## src/rtl/bitbrick_seq_mac_ctrl_if.sv

```systemverilog
// Operand/result handshake bundle for the sequential bitbrick multiplier.
// The master drives operands and result ready; the slave is the multiplier.
interface bitbrick_seq_mac_ctrl_if #(
    parameter int MAX_BITS = 8,
    parameter int OUT_BITS = 16
);
    logic                in_valid;
    logic                in_ready;
    logic [MAX_BITS-1:0] a;
    logic [MAX_BITS-1:0] w;
    logic [1:0]          prec;
    logic                is_signed;
    logic                out_valid;
    logic                out_ready;
    logic [OUT_BITS-1:0] p;
    logic                busy;

    modport master (
        output in_valid, a, w, prec, is_signed, out_ready,
        input  in_ready, out_valid, p, busy
    );

    modport slave (
        input  in_valid, a, w, prec, is_signed, out_ready,
        output in_ready, out_valid, p, busy
    );
endinterface

```

## src/rtl/bitbrick_seq_mac_ctrl.sv

```systemverilog
// Sequential 2/4/8-bit signed/unsigned multiplier built from one 2x2 unsigned
// bitbrick per cycle; operands are reduced to sign + magnitude up front.
module bitbrick_seq_mac_ctrl #(
    parameter int MAX_BITS = 8,
    parameter int OUT_BITS = 16
) (
    input logic clk,
    input logic rst,
    bitbrick_seq_mac_ctrl_if.slave bus
);
    typedef enum logic [1:0] {IDLE, CALC, DONE} state_t;

    state_t              state;
    logic [MAX_BITS-1:0] mag_a, mag_w;
    logic                neg;
    logic [1:0]          k_last;
    logic [1:0]          i, j;
    logic [OUT_BITS-1:0] acc;

    logic [MAX_BITS-1:0] width_mask, sign_sel;
    logic [1:0]          k_in;
    logic [MAX_BITS-1:0] trunc_a, trunc_w, mag_a_in, mag_w_in;
    logic                sign_a, sign_w;
    logic [3:0]          prod;
    logic [3:0]          shamt;
    logic [OUT_BITS-1:0] acc_next;
    logic                last_chunk;

    always_comb begin
        // NOTE: every signal assigned here gets a default first, so no path leaves it unassigned and no latch is inferred.
        width_mask = '1;
        sign_sel   = 8'h80;
        k_in       = 2'd3;
        case (bus.prec)
            2'd0: begin width_mask = 8'h03; sign_sel = 8'h02; k_in = 2'd0; end
            2'd1: begin width_mask = 8'h0F; sign_sel = 8'h08; k_in = 2'd1; end
            default: ;
        endcase

        // Upper bits beyond the selected width are junk and dropped here.
        trunc_a  = bus.a & width_mask;
        trunc_w  = bus.w & width_mask;
        sign_a   = bus.is_signed && ((trunc_a & sign_sel) != '0);
        sign_w   = bus.is_signed && ((trunc_w & sign_sel) != '0);
        mag_a_in = sign_a ? ((~trunc_a + 8'd1) & width_mask) : trunc_a;
        mag_w_in = sign_w ? ((~trunc_w + 8'd1) & width_mask) : trunc_w;

        prod       = {2'b00, mag_a[{i, 1'b0} +: 2]} * {2'b00, mag_w[{j, 1'b0} +: 2]};
        shamt      = {({1'b0, i} + {1'b0, j}), 1'b0};
        acc_next   = acc + ({12'd0, prod} << shamt);
        last_chunk = (i == k_last) && (j == k_last);
    end

    always_ff @(posedge clk) begin
        // NOTE: state registers use non-blocking assignments so every read in this block sees the pre-edge value.
        if (rst) begin
            state         <= IDLE;
            mag_a         <= '0;
            mag_w         <= '0;
            neg           <= 1'b0;
            k_last        <= '0;
            i             <= '0;
            j             <= '0;
            acc           <= '0;
            bus.p         <= '0;
            bus.in_ready  <= 1'b1;
            bus.out_valid <= 1'b0;
            bus.busy      <= 1'b0;
        end else begin
            case (state)
                IDLE: begin
                    if (bus.in_valid) begin
                        mag_a        <= mag_a_in;
                        mag_w        <= mag_w_in;
                        neg          <= sign_a ^ sign_w;
                        k_last       <= k_in;
                        i            <= '0;
                        j            <= '0;
                        acc          <= '0;
                        bus.in_ready <= 1'b0;
                        bus.busy     <= 1'b1;
                        state        <= CALC;
                    end
                end
                CALC: begin
                    acc <= acc_next;
                    if (last_chunk) begin
                        bus.p         <= neg ? (~acc_next + 16'd1) : acc_next;
                        bus.out_valid <= 1'b1;
                        state         <= DONE;
                    end else if (j == k_last) begin
                        j <= '0;
                        i <= i + 2'd1;
                    end else begin
                        j <= j + 2'd1;
                    end
                end
                DONE: begin
                    if (bus.out_ready) begin
                        bus.out_valid <= 1'b0;
                        bus.in_ready  <= 1'b1;
                        bus.busy      <= 1'b0;
                        state         <= IDLE;
                    end
                end
                default: state <= IDLE;
            endcase
        end
    end
endmodule

```

## src/flat_wrapper.sv

```systemverilog
// flat-port wrapper written by rule: the top's interface ports become plain ports
module bitbrick_seq_mac_ctrl_flat 
#(
    parameter int MAX_BITS = 8,
    parameter int OUT_BITS = 16
)
  (clk, rst, bus_in_valid, bus_a, bus_w, bus_prec, bus_is_signed, bus_out_ready, bus_in_ready, bus_out_valid, bus_p, bus_busy);
  bitbrick_seq_mac_ctrl_if #(.MAX_BITS(MAX_BITS), .OUT_BITS(OUT_BITS)) bus_i ();
  input logic clk;
  input logic rst;
  input wire logic [$bits(bus_i.in_valid)-1:0] bus_in_valid;
  input wire logic [$bits(bus_i.a)-1:0] bus_a;
  input wire logic [$bits(bus_i.w)-1:0] bus_w;
  input wire logic [$bits(bus_i.prec)-1:0] bus_prec;
  input wire logic [$bits(bus_i.is_signed)-1:0] bus_is_signed;
  input wire logic [$bits(bus_i.out_ready)-1:0] bus_out_ready;
  output wire logic [$bits(bus_i.in_ready)-1:0] bus_in_ready;
  output wire logic [$bits(bus_i.out_valid)-1:0] bus_out_valid;
  output wire logic [$bits(bus_i.p)-1:0] bus_p;
  output wire logic [$bits(bus_i.busy)-1:0] bus_busy;
  assign bus_i.in_valid = bus_in_valid;
  assign bus_i.a = bus_a;
  assign bus_i.w = bus_w;
  assign bus_i.prec = bus_prec;
  assign bus_i.is_signed = bus_is_signed;
  assign bus_i.out_ready = bus_out_ready;
  assign bus_in_ready = bus_i.in_ready;
  assign bus_out_valid = bus_i.out_valid;
  assign bus_p = bus_i.p;
  assign bus_busy = bus_i.busy;
  bitbrick_seq_mac_ctrl #(.MAX_BITS(MAX_BITS), .OUT_BITS(OUT_BITS)) u_core (.clk(clk), .rst(rst), .bus(bus_i));
endmodule
```

## config.mk

```make
export PLATFORM = ihp-sg13g2
export DESIGN_NAME = bitbrick_seq_mac_ctrl_flat
export DESIGN_NICKNAME = d
export VERILOG_FILES = /design/src/rtl/bitbrick_seq_mac_ctrl_if.sv /design/src/rtl/bitbrick_seq_mac_ctrl.sv /design/src/flat_wrapper.sv
export SDC_FILE = /design/constraint.sdc
export NUM_CORES = 1
export LEC_CHECK = 0
export BUFFER_PORTS_ARGS = -buffer_cell sg13g2_buf_2
export CORE_AREA = 25 25 227 150
export CTS_CLUSTER_SIZE = 7
export DETAILED_ROUTE_END_ITERATION = 8
export DIE_AREA = 0 0 252 175
export SLEW_MARGIN = 30
export SYNTH_ARGS = -nofsm -noshare
export SYNTH_HDL_FRONTEND = slang
export SYNTH_SLANG_ARGS = --single-unit
```

## constraint.sdc

```tcl
create_clock -name clk -period 3.6 [get_ports clk]
set_input_delay 0.72 -clock clk [delete_from_list [all_inputs] [get_ports clk]]
set_output_delay 0.72 -clock clk [all_outputs]
set_load 0.01 [all_outputs]
```

==> results of run 1 <==
## registers in the layout (all words and copies together), names as in the netlist
| register | count |
|---|---|
| u_core.j | 2 |
| u_core.mag_a | 8 |
| u_core.bus.busy | 1 |
| u_core.mag_w | 8 |
| u_core.neg | 1 |
| u_core.bus.p | 16 |
| u_core.k_last | 2 |
| u_core.acc | 16 |
| u_core.bus.in_ready | 1 |
| u_core.bus.out_valid | 1 |
| u_core.state | 2 |
| u_core.i | 2 |
## cell families after synthesis
kind of cell,after synthesis
buf+inv,73
simple gates,285
compound gates,136
xor+xnor,62
flops,60
other cells,1
mux,7
## routing by layer
layer	share of wire	vias up	global-route usage
Metal1	-	2317	-
Metal2	0.46	1958	0.108
Metal3	0.51	76	0.101
Metal4	0.023	2	0.000293
Metal5	0.0015	-	0
## path summary, 6_finish.rpt
| check | from | endpoint | cells after the start |
|---|---|---|---|
| setup / recovery | u_core.i[0] | u_core.acc[15] | 18 |
| hold / removal | u_core.bus.p[1] | u_core.bus.p[1] | 2 |
| setup reg to reg | u_core.i[0] | u_core.acc[15] | 18 |
| hold reg to reg | u_core.bus.p[1] | u_core.bus.p[1] | 2 |
## cell type report
type | count | area [um^2]
multi-input cells | 490 | 4910
clock inverters | 4 | 21.8
fillers | 1551 | 14500
tie cells | 60 | 435
flip-flops and latches | 60 | 2940
inverters | 23 | 125
repair buffers | 84 | 688
clock buffers | 17 | 749
## layout by cell type, fill, tap and decap left out, types with 2 or more instances in the layout
master | Yosys | routed
nor4_2 | 3 | 3
buf_2 | 5 | 43
nand3_1 | 11 | 11
or2_1 | 10 | 10
nand3b_1 | 6 | 6
mux2_1 | 3 | 3
and2_1 | 19 | 18
o21ai_1 | 35 | 35
nor4_1 | 2 | 2
or4_1 | 2 | 2
nor3_1 | 21 | 21
a21o_1 | 7 | 7
xor2_1 | 13 | 13
nor2_1 | 93 | 92
inv_1 | 23 | 27
nor2b_1 | 13 | 13
tiehi | 1 | 60
a22oi_1 | 35 | 35
buf_16 | 0 | 16
and3_1 | 3 | 3
or3_1 | 6 | 6
mux4_1 | 4 | 4
buf_1 | 40 | 41
nand4_1 | 8 | 8
dfrbpq_1 | 60 | 59
a221oi_1 | 8 | 8
xnor2_1 | 49 | 49
nand2_1 | 68 | 68
a21oi_1 | 50 | 50
nand2b_1 | 18 | 18
## what timing repair did
action                                  CTS  global route
setup buffers                             0             8
hold buffers                              0             0
gates resized for setup                   0             4
endpoints found under the setup margin    0             3
## report_power, final
part	switching [mW]	total, mW	internal [mW]
clock network	0.265	0.933	0.667
registers	0.0221	0.978	0.956
logic	0.203	0.325	0.122
## stage by stage
step | worst slack [ns] | utilization | instances | power, mW | hold slack [ns]
after floorplan | 0.441 | - | 683 | 1.22 | 0.277
after global placement | 0.240 | 0.371 | 709 | 1.30 | 0.290
after detailed placement | 0.0739 | 0.371 | 709 | 1.30 | 0.287
final | 0.219 | 0.406 | 738 | 2.24 | 0.298
after global routing | -0.0309 | 0.406 | 738 | 2.32 | 0.317
after CTS | 0.0291 | 0.403 | 730 | 2.24 | 0.304
## worst register-to-register path, stage by stage, from the launching register on
cell and delay [ns]:
dfrbpq_1 0.24, mux4_1 0.33, and2_1 0.16, xnor2_1 0.13, o21ai_1 0.14, a221oi_1 0.29, a221oi_1 0.12, o21ai_1 0.17
a21oi_2 0.11, or4_1 0.21, a221oi_1 0.16, buf_2 0.15, a21oi_1 0.05, nor4_2 0.24, mux2_1 0.22, o21ai_1 0.18
and2_1 0.16, nand2_1 0.06, a221oi_1 0.13
==> results.toml, run 1 <==
[sta]
fin_skew_ns = 0.00440
fin_crit_sh = 0.939
worst_pin_slew_ns = 0.396
final-hold-violation-count = 0
final-setup-viol-count = 0
drv_fanout = 1
final_max_slew_viol_count = 0
slew_headroom = 0.842
setup_tns_ns = 0
post-route-min-period_ns = 3.38
max_freq_ghz = 0.296

[synth]
synth-simple-area-share = 0.288
ys_warn_count = 1
yosysMostFrequentCell = "nor2_1"
synth_compound_area_frac = 0.163
synthCells = 624
synth-seq-area-share = 0.349
ys_types = 34
avgSynthCellArea_um2 = 13.5
synthTopCellsByArea = "dfrbpq_1 (35%), xnor2_1 (8.4%), nor2_1 (8.0%)"
synthTopCellsByCount = "nor2_1 (93), nand2_1 (68), dfrbpq_1 (60)"
synth_seq_cells = 60
synthFlopType = "dfrbpq_1"
syn-cell-area_um2 = 8420
synth_mux_area_frac = 0.0246
synth_comb_area_leader = "simple AND/OR/NAND/NOR gates"
synth_top_cell_area_share = 0.349
synthXorXnorAreaFrac = 0.107
yosysTopAreaCell = "dfrbpq_1"

[clock_network]
path_clk_slew_ns = 0.03
cts_sinks = 60
clock-root-buffer = "buf_8"
h-tree-depth = 4
clkLatencyLatePin_ns = 0.29
cts_buffers = 17
cts.path.max_buffers = 2
cts_tree = "done"

[routing]
drtIter0Drc = 208
metal2Wirelength_mm = 7.90
num_vias = 4353
viasPerCell = 5.90
drt_pass1_iterations = 5
wl_metal3_mm = 8.81
ant_nets = 0
wl_mm = 17.1
drt-wirelength-per-cell_um = 23.2
drc = 0
metal4_length_um = 401

[run_status]
violations = "fanout limit"
status = "finished with violations"

[critical_path]
regToRegSetupSlack_ns = 0.22
cp_max_fo = 6
slowest_stage = "mux4_1"
worst-path-buf-inv = 1
critPathCaptureType = "register"
cp_common_cell = "a221oi_1"
start_kind = "register"
cp_cell_sequence = "mux4_1 -> and2_1 -> xnor2_1 -> o21ai_1 -> a221oi_1 -> a221oi_1 -> o21ai_1 -> a21oi_2 -> or4_1 -> a221oi_1 -> buf_2 -> a21oi_1 -> nor4_2 -> mux2_1 -> o21ai_1 -> and2_1 -> nand2_1 -> a221oi_1"
max_stage_delay_ns = 0.33
crit_family = "compound AO/OA/AOI/OAI gates"
path_class = "register to register"
worstPathRequired_ns = 3.74
cp.arrival_ns = 3.53

[die]
ioPinCount = 42
tap_cells = 0
rows = 32
die_w_um = 252
die-area_um2 = 44100
die_h_um = 175
core_area_um2 = 24300
initial_utilization = 0.346

[global_route]
grt_pass1_vias = 4592
grt_overflow = 0
grt_pass1_wl_mm = 27.7
grt_use_total = 0.0521
grt_max_degree = 17
antenna_found_initial = 0

[place]
place_area_um2 = 9030
place_hpwl_mm = 13.5
gp_congestion = 0.477
io_buffers = 41

[layout]
area_delta_synth_final_pct = 17.2
nets = 759
drive_above_1_share = 0.0921
n_antenna_cell = 0
fin_area_um2 = 9870

[hold_path]
hold_path_class = "register to register"

[power_and_ir_drop]
p_per_area_nw_per_um2 = 226
leakagePower_nw = 946
ir_drop_mv = 2.54

[flow_run]
maxCapViolations = 0
(Power assumes the default switching activity.)
==> run 2: changes to the inputs <==
--- a/config.mk
+++ b/config.mk
@@ -5,11 +5,12 @@
 export SDC_FILE = /design/constraint.sdc
 export NUM_CORES = 1
 export LEC_CHECK = 0
+export ABC_AREA = 1
 export BUFFER_PORTS_ARGS = -buffer_cell sg13g2_buf_2
-export CORE_AREA = 25 25 227 150
+export CORE_AREA = 25 25 219 145
 export CTS_CLUSTER_SIZE = 7
 export DETAILED_ROUTE_END_ITERATION = 8
-export DIE_AREA = 0 0 252 175
+export DIE_AREA = 0 0 244 170
 export SLEW_MARGIN = 30
 export SYNTH_ARGS = -nofsm -noshare
 export SYNTH_HDL_FRONTEND = slang
==> run 2 against run 1 <==
The run still ends with fanout limit unresolved; sequential share of layout area grew 2.1 points; worst setup slack gained 0.28 ns; clock skew is essentially flat; final cell count shrank 0.68%; critical path depth grew 10; sequential power is essentially flat; register-to-register slack gained 0.28 ns; sequential cell count is the same; synthesized area shrank 7.9%; total power grew 2.4%.
==> results.toml, run 2 <==
[run_status]
status = "finished with violations"
violations = "fanout limit"

[synth]
synth-seq-area-share = 0.379
ys_types = 33
yosysMostFrequentCell = "nand2_1"
ys_warn_count = 1
synthCells = 610
syn-cell-area_um2 = 7760
avgSynthCellArea_um2 = 12.7
synthTopCellsByCount = "nand2_1 (164), a21oi_1 (65), inv_1 (64)"
synth_seq_cells = 60
synthTopCellsByArea = "dfrbpq_1 (38%), nand2_1 (15%), a21oi_1 (7.6%)"
synth_top_cell_area_share = 0.379
synthFlopType = "dfrbpq_1"
yosysTopAreaCell = "dfrbpq_1"

[critical_path]
regToRegSetupSlack_ns = 0.49
reg2regPathDepth = 28
worstPathRequired_ns = 3.77
reg2reg_to = "u_core.bus.p[15]"
crit_family = "simple AND/OR/NAND/NOR gates"
slowest_stage = "buf_1"
path_class = "register to register"
cp.arrival_ns = 3.28
critPathCaptureType = "register"
regToRegStartpoint = "u_core.j[0]"
max_stage_delay_ns = 0.20
startpoint = "u_core.j[0]"
start_kind = "register"
cp_max_fo = 7
worst-path-buf-inv = 2

[sta]
final_max_slew_viol_count = 0
worst_pin_slew_ns = 0.303
grt_setup_unrepaired = "false"
fin_skew_ns = 0.00443
final-hold-violation-count = 0
slew_headroom = 0.879
post-route-min-period_ns = 3.11
fin_crit_sh = 0.863
final-setup-viol-count = 0
drv_fanout = 1
max_freq_ghz = 0.322
setup_tns_ns = 0

[clock_network]
cts_sinks = 60
postCtsSetupRepairBufs = 0
clkLatencyLatePin_ns = 0.30
clock-root-buffer = "buf_8"
path_clk_slew_ns = 0.03
h-tree-depth = 4
cts_tree = "done"
cts.path.max_buffers = 2
cts_buffers = 17
cts_resized = 0
ctsHoldBuffers = 0

[place]
placedCellCount = 712
place_hpwl_mm = 12.8
gp_congestion = 0.469
io_buffers = 41

[die]
initial_utilization = 0.342
die_h_um = 170
core_area_um2 = 22700
ioPinCount = 42
rows = 31
die-area_um2 = 41500
tap_cells = 0
die_w_um = 244

[routing]
wl_mm = 15.7
wl_metal3_mm = 8.51
drtIter0Drc = 144
viasPerCell = 5.34
ant_nets = 0
drt_pass1_iterations = 6
drc = 0
metal4_length_um = 140
metal2Wirelength_mm = 7.04
drt-wirelength-per-cell_um = 21.4
num_vias = 3913

[global_route]
grt_pass1_wl_mm = 25.2
grt_pass1_vias = 4175
grt_overflow = 0
grt_max_degree = 17
use_metal2 = 0.108
metal3_usage = 0.105
grt_busiest_layer = "Metal2"
grt_use_total = 0.0533
antenna_found_initial = 0
use_metal4 = 0

[hold_path]
whs_path_depth = 2
hp-start = "u_core.acc[13]"
hold-path-endpoint = "u_core.acc[13]"
hold_path_class = "register to register"

[layout]
drive_above_1_share = 0.126
utilization = 0.407
final_cell_mix = "nand2_1 (164), inv_1 (68), a21oi_1 (65)"
n_antenna_cell = 0
area_delta_synth_final_pct = 18.9
nets = 754
final_common_cell = "nand2_1"
top_regs = "u_core.acc (16), u_core.bus.p (16)"
stdcell_count = 733

[flow_run]
maxCapViolations = 0

[power_and_ir_drop]
report.power.total_mw = 2.29
leakagePower_nw = 874
p_per_area_nw_per_um2 = 248
ir_drop_mv = 3.81
==> run 2: where the power goes <==
part,internal (mW),switching (mW)
logic,0.134,0.220
registers,0.986,0.0265
clock network,0.667,0.255
==> run 2: worst max-delay path by stage <==
stage	end	cells past startpoint
final	u_core.bus.p[15]	28
after global routing	u_core.bus.p[15]	28
after CTS	u_core.bus.p[15]	28
after detailed placement	u_core.bus.p[15]	28
after global placement	u_core.bus.p[15]	28
after floorplan	u_core.bus.p[15]	23
==> run 2: layout make-up <==
cell class              instances  area (um^2)
tie cells                      60          435
inverters                      71          421
clock inverters                 4         21.8
multi-input cells             455         4110
flip-flops and latches         60         2940
fillers                      1469        13400
repair buffers                 66          553
clock buffers                  17          749
==> run 2: routing by layer <==
layer	share of wire	vias up
Metal1	-	2154
Metal2	0.45	1735
Metal4	0.0089	0
Metal5	0	-
Metal3	0.54	24
==> run 2: tightest hold or removal path, delay by kind of cell (launching register included) <==
kind	cells	cell delay, ns
and+or+nand+nor	1	0.04
DFF	1	0.17
AOI/OAI and AO/OA	1	0.05
==> run 2: logic make-up after synthesis <==
kind of cell	share of synthesized area
compound gates	0.125
xor+xnor	0.0842
buf+inv	0.0910
flops	0.379
other cells	0.000935
simple gates	0.320
==> run 2: metrics by stage <==
| step | worst slack (ns) | instance area [um^2] | hold WS, ns |
|---|---|---|---|
| floorplan | 1.06 | 8190 | 0.266 |
| global placement | 0.629 | 8460 | 0.290 |
| detailed placement | 0.550 | 8460 | 0.290 |
| CTS | 0.537 | 9230 | 0.306 |
| global route | 0.139 | 9230 | 0.320 |
| finish | 0.494 | 9230 | 0.303 |
==> run 3: changes to the inputs <==
--- a/config.mk
+++ b/config.mk
@@ -11,6 +11,7 @@
 export CTS_CLUSTER_SIZE = 7
 export DETAILED_ROUTE_END_ITERATION = 8
 export DIE_AREA = 0 0 244 170
+export GPL_TIMING_DRIVEN = 0
 export SLEW_MARGIN = 30
 export SYNTH_ARGS = -nofsm -noshare
 export SYNTH_HDL_FRONTEND = slang
==> run 3 against run 2 <==
The run still ends with fanout limit unresolved; final cell count rose by 2.0%; die area did not move; design area is 2.4% higher; sequential power barely moved; via count increased by 1.2%; clock skew up 0.0053 ns; global-route usage increased by 0.32 points; sequential cell count stayed put; combinational power rose by 9.6%; critical path depth decreased by 3; hold slack lost 0.0062 ns; worst setup slack lost 0.13 ns; critical endpoint unchanged; highest routed layer is now Metal5.
==> results.toml, run 3 (same netlist as run 2, synthesis figures left out) <==
[layout]
multi_input_area_um2 = 4110
regArea_um2 = 2940
final_cell_mix = "nand2_1 (164), inv_1 (68), a21oi_1 (65)"
stdcell_count = 748
n_antenna_cell = 0
area_delta_synth_final_pct = 21.8
top_regs = "u_core.acc (16), u_core.bus.p (16)"
fin_area_um2 = 9450
final_common_cell = "nand2_1"
nets = 769
fillCellCount = 1447
drive_above_1_share = 0.128

[critical_path]
start_kind = "register"
regToRegSetupSlack_ns = 0.36
worstPathRequired_ns = 3.77
cp.arrival_ns = 3.41
cp_max_fo = 8
reg2regPathDepth = 25
regToRegStartpoint = "u_core.i[0]"
critPathCaptureType = "register"
path_class = "register to register"
reg2reg_to = "u_core.bus.p[15]"

[place]
placedCellCount = 727
gp_congestion = 0.471
place_area_um2 = 8680
io_buffers = 39
place_hpwl_mm = 13.9

[die]
rows = 31
tap_cells = 0
initial_utilization = 0.342
die-area_um2 = 41500
core_area_um2 = 22700
ioPinCount = 42
die_w_um = 244
die_h_um = 170

[clock_network]
cts_buffers = 17
cts_sinks = 60
postCtsSetupRepairBufs = 0
cts_resized = 0
cts.path.max_buffers = 2
clock-root-buffer = "buf_8"
h-tree-depth = 4
cts_tree = "done"
clkLatencyLatePin_ns = 0.30
path_clk_slew_ns = 0.03
ctsHoldBuffers = 0

[sta]
fin_crit_sh = 0.900
post-route-min-period_ns = 3.24
fin_skew_ns = 0.00971
final_max_slew_viol_count = 0
max_freq_ghz = 0.309
worst_pin_slew_ns = 0.303
setup_tns_ns = 0
final-hold-violation-count = 0
slew_headroom = 0.879
drv_fanout = 1
final-setup-viol-count = 0
grt_setup_unrepaired = "false"

[power_and_ir_drop]
power_switching_mw = 0.515
pwr-share-seq = 0.435
p_per_area_nw_per_um2 = 246
p_sw_frac = 0.222
p_int_mw = 1.81
leakagePower_nw = 871
p_comb_frac = 0.167
power_frac_clock = 0.398
ir_drop_mv = 4.76

[global_route]
grt_use_total = 0.0565
grt_pass1_vias = 4257
antenna_found_initial = 0
grt_overflow = 0
grt_max_degree = 17
grt_pass1_wl_mm = 26.0

[flow_run]
maxCapViolations = 0

[run_status]
violations = "fanout limit"
status = "finished with violations"

[routing]
viasPerCell = 5.29
drt-wirelength-per-cell_um = 22.5
drt_pass1_iterations = 4
ant_nets = 0
drc = 0
wl_mm = 16.8
drtIter0Drc = 145
num_vias = 3960

[hold_path]
hold-path-endpoint = "u_core.bus.out_valid"
whs_path_depth = 2
hp-start = "u_core.bus.out_valid"
hold_path_class = "register to register"
[run 3: changes by cell type in the layout (fill, tap and decap cells not counted), sizes merged]
cell / previous run / this run
buf: 83 / 98
[run 3: metal layers]
metal,global-route usage,up-vias,wire length [um]
Metal1,-,2187,-
Metal4,0,4,184
Metal2,0.109,1737,7160
Metal5,0,-,22
Metal3,0.116,32,9430
[run 3: power by group through the flow]
stage	clock [mW]	combinational, mW	sequential (mW)
finish	0.924	0.388	1.01
CTS	0.939	0.386	1.01
global route	0.970	0.433	1.02
global placement	0	0.367	1.02
floorplan	0	0.262	1.02
detailed placement	0	0.383	1.02
[run 3: how the worst max path moves through the flow]
| stage | start | slack (ns) | endpoint |
|---|---|---|---|
| after CTS | u_core.i[0] | 0.39 | u_core.bus.p[15] |
| after floorplan | u_core.j[1] | 1.06 | u_core.bus.p[15] |
| after detailed placement | u_core.i[0] | 0.42 | u_core.bus.p[15] |
| after global placement | u_core.j[1] | 0.74 | u_core.bus.p[15] |
| after global routing | u_core.i[0] | 0.02 | u_core.bus.p[15] |
| final | u_core.i[0] | 0.36 | u_core.bus.p[15] |
[run 3: final cells by class]
type                    count  area share
repair buffers             58      0.0520
inverters                  71      0.0445
tie cells                  60      0.0461
multi-input cells         455       0.435
clock buffers              17      0.0793
flip-flops and latches     60       0.311
clock inverters             4     0.00230
plain buffers              23      0.0301
[run 3: critical path, stage by stage, from the launching register on]
cell	delay, ns
dfrbpq_1	0.21
buf_16	0.09
buf_1	0.19
nand2_1	0.13
xor2_1	0.20
inv_4	0.05
buf_1	0.15
nand4_1	0.21
nand2_1	0.08
nor2b_1	0.17
xnor2_1	0.17
nor3_2	0.13
nor2b_2	0.14
nor2b_2	0.13
nor2b_2	0.12
nor2b_2	0.12
nor2b_2	0.14
nand2_2	0.07
nor2_2	0.07
nand2_2	0.06
nor2_2	0.07
nand2_2	0.06
nor2_2	0.08
a21oi_2	0.08
xnor2_1	0.12
a21oi_2	0.06
[run 3: per-stage QoR]
stage | setup WS, ns | util | hold WS, ns | total power [mW]
final | 0.360 | 0.417 | 0.297 | 2.32
after global routing | 0.0231 | 0.417 | 0.319 | 2.42
after CTS | 0.385 | 0.417 | 0.302 | 2.34
after detailed placement | 0.420 | 0.383 | 0.293 | 1.40
after global placement | 0.736 | 0.377 | 0.291 | 1.38
after floorplan | 1.06 | - | 0.266 | 1.28
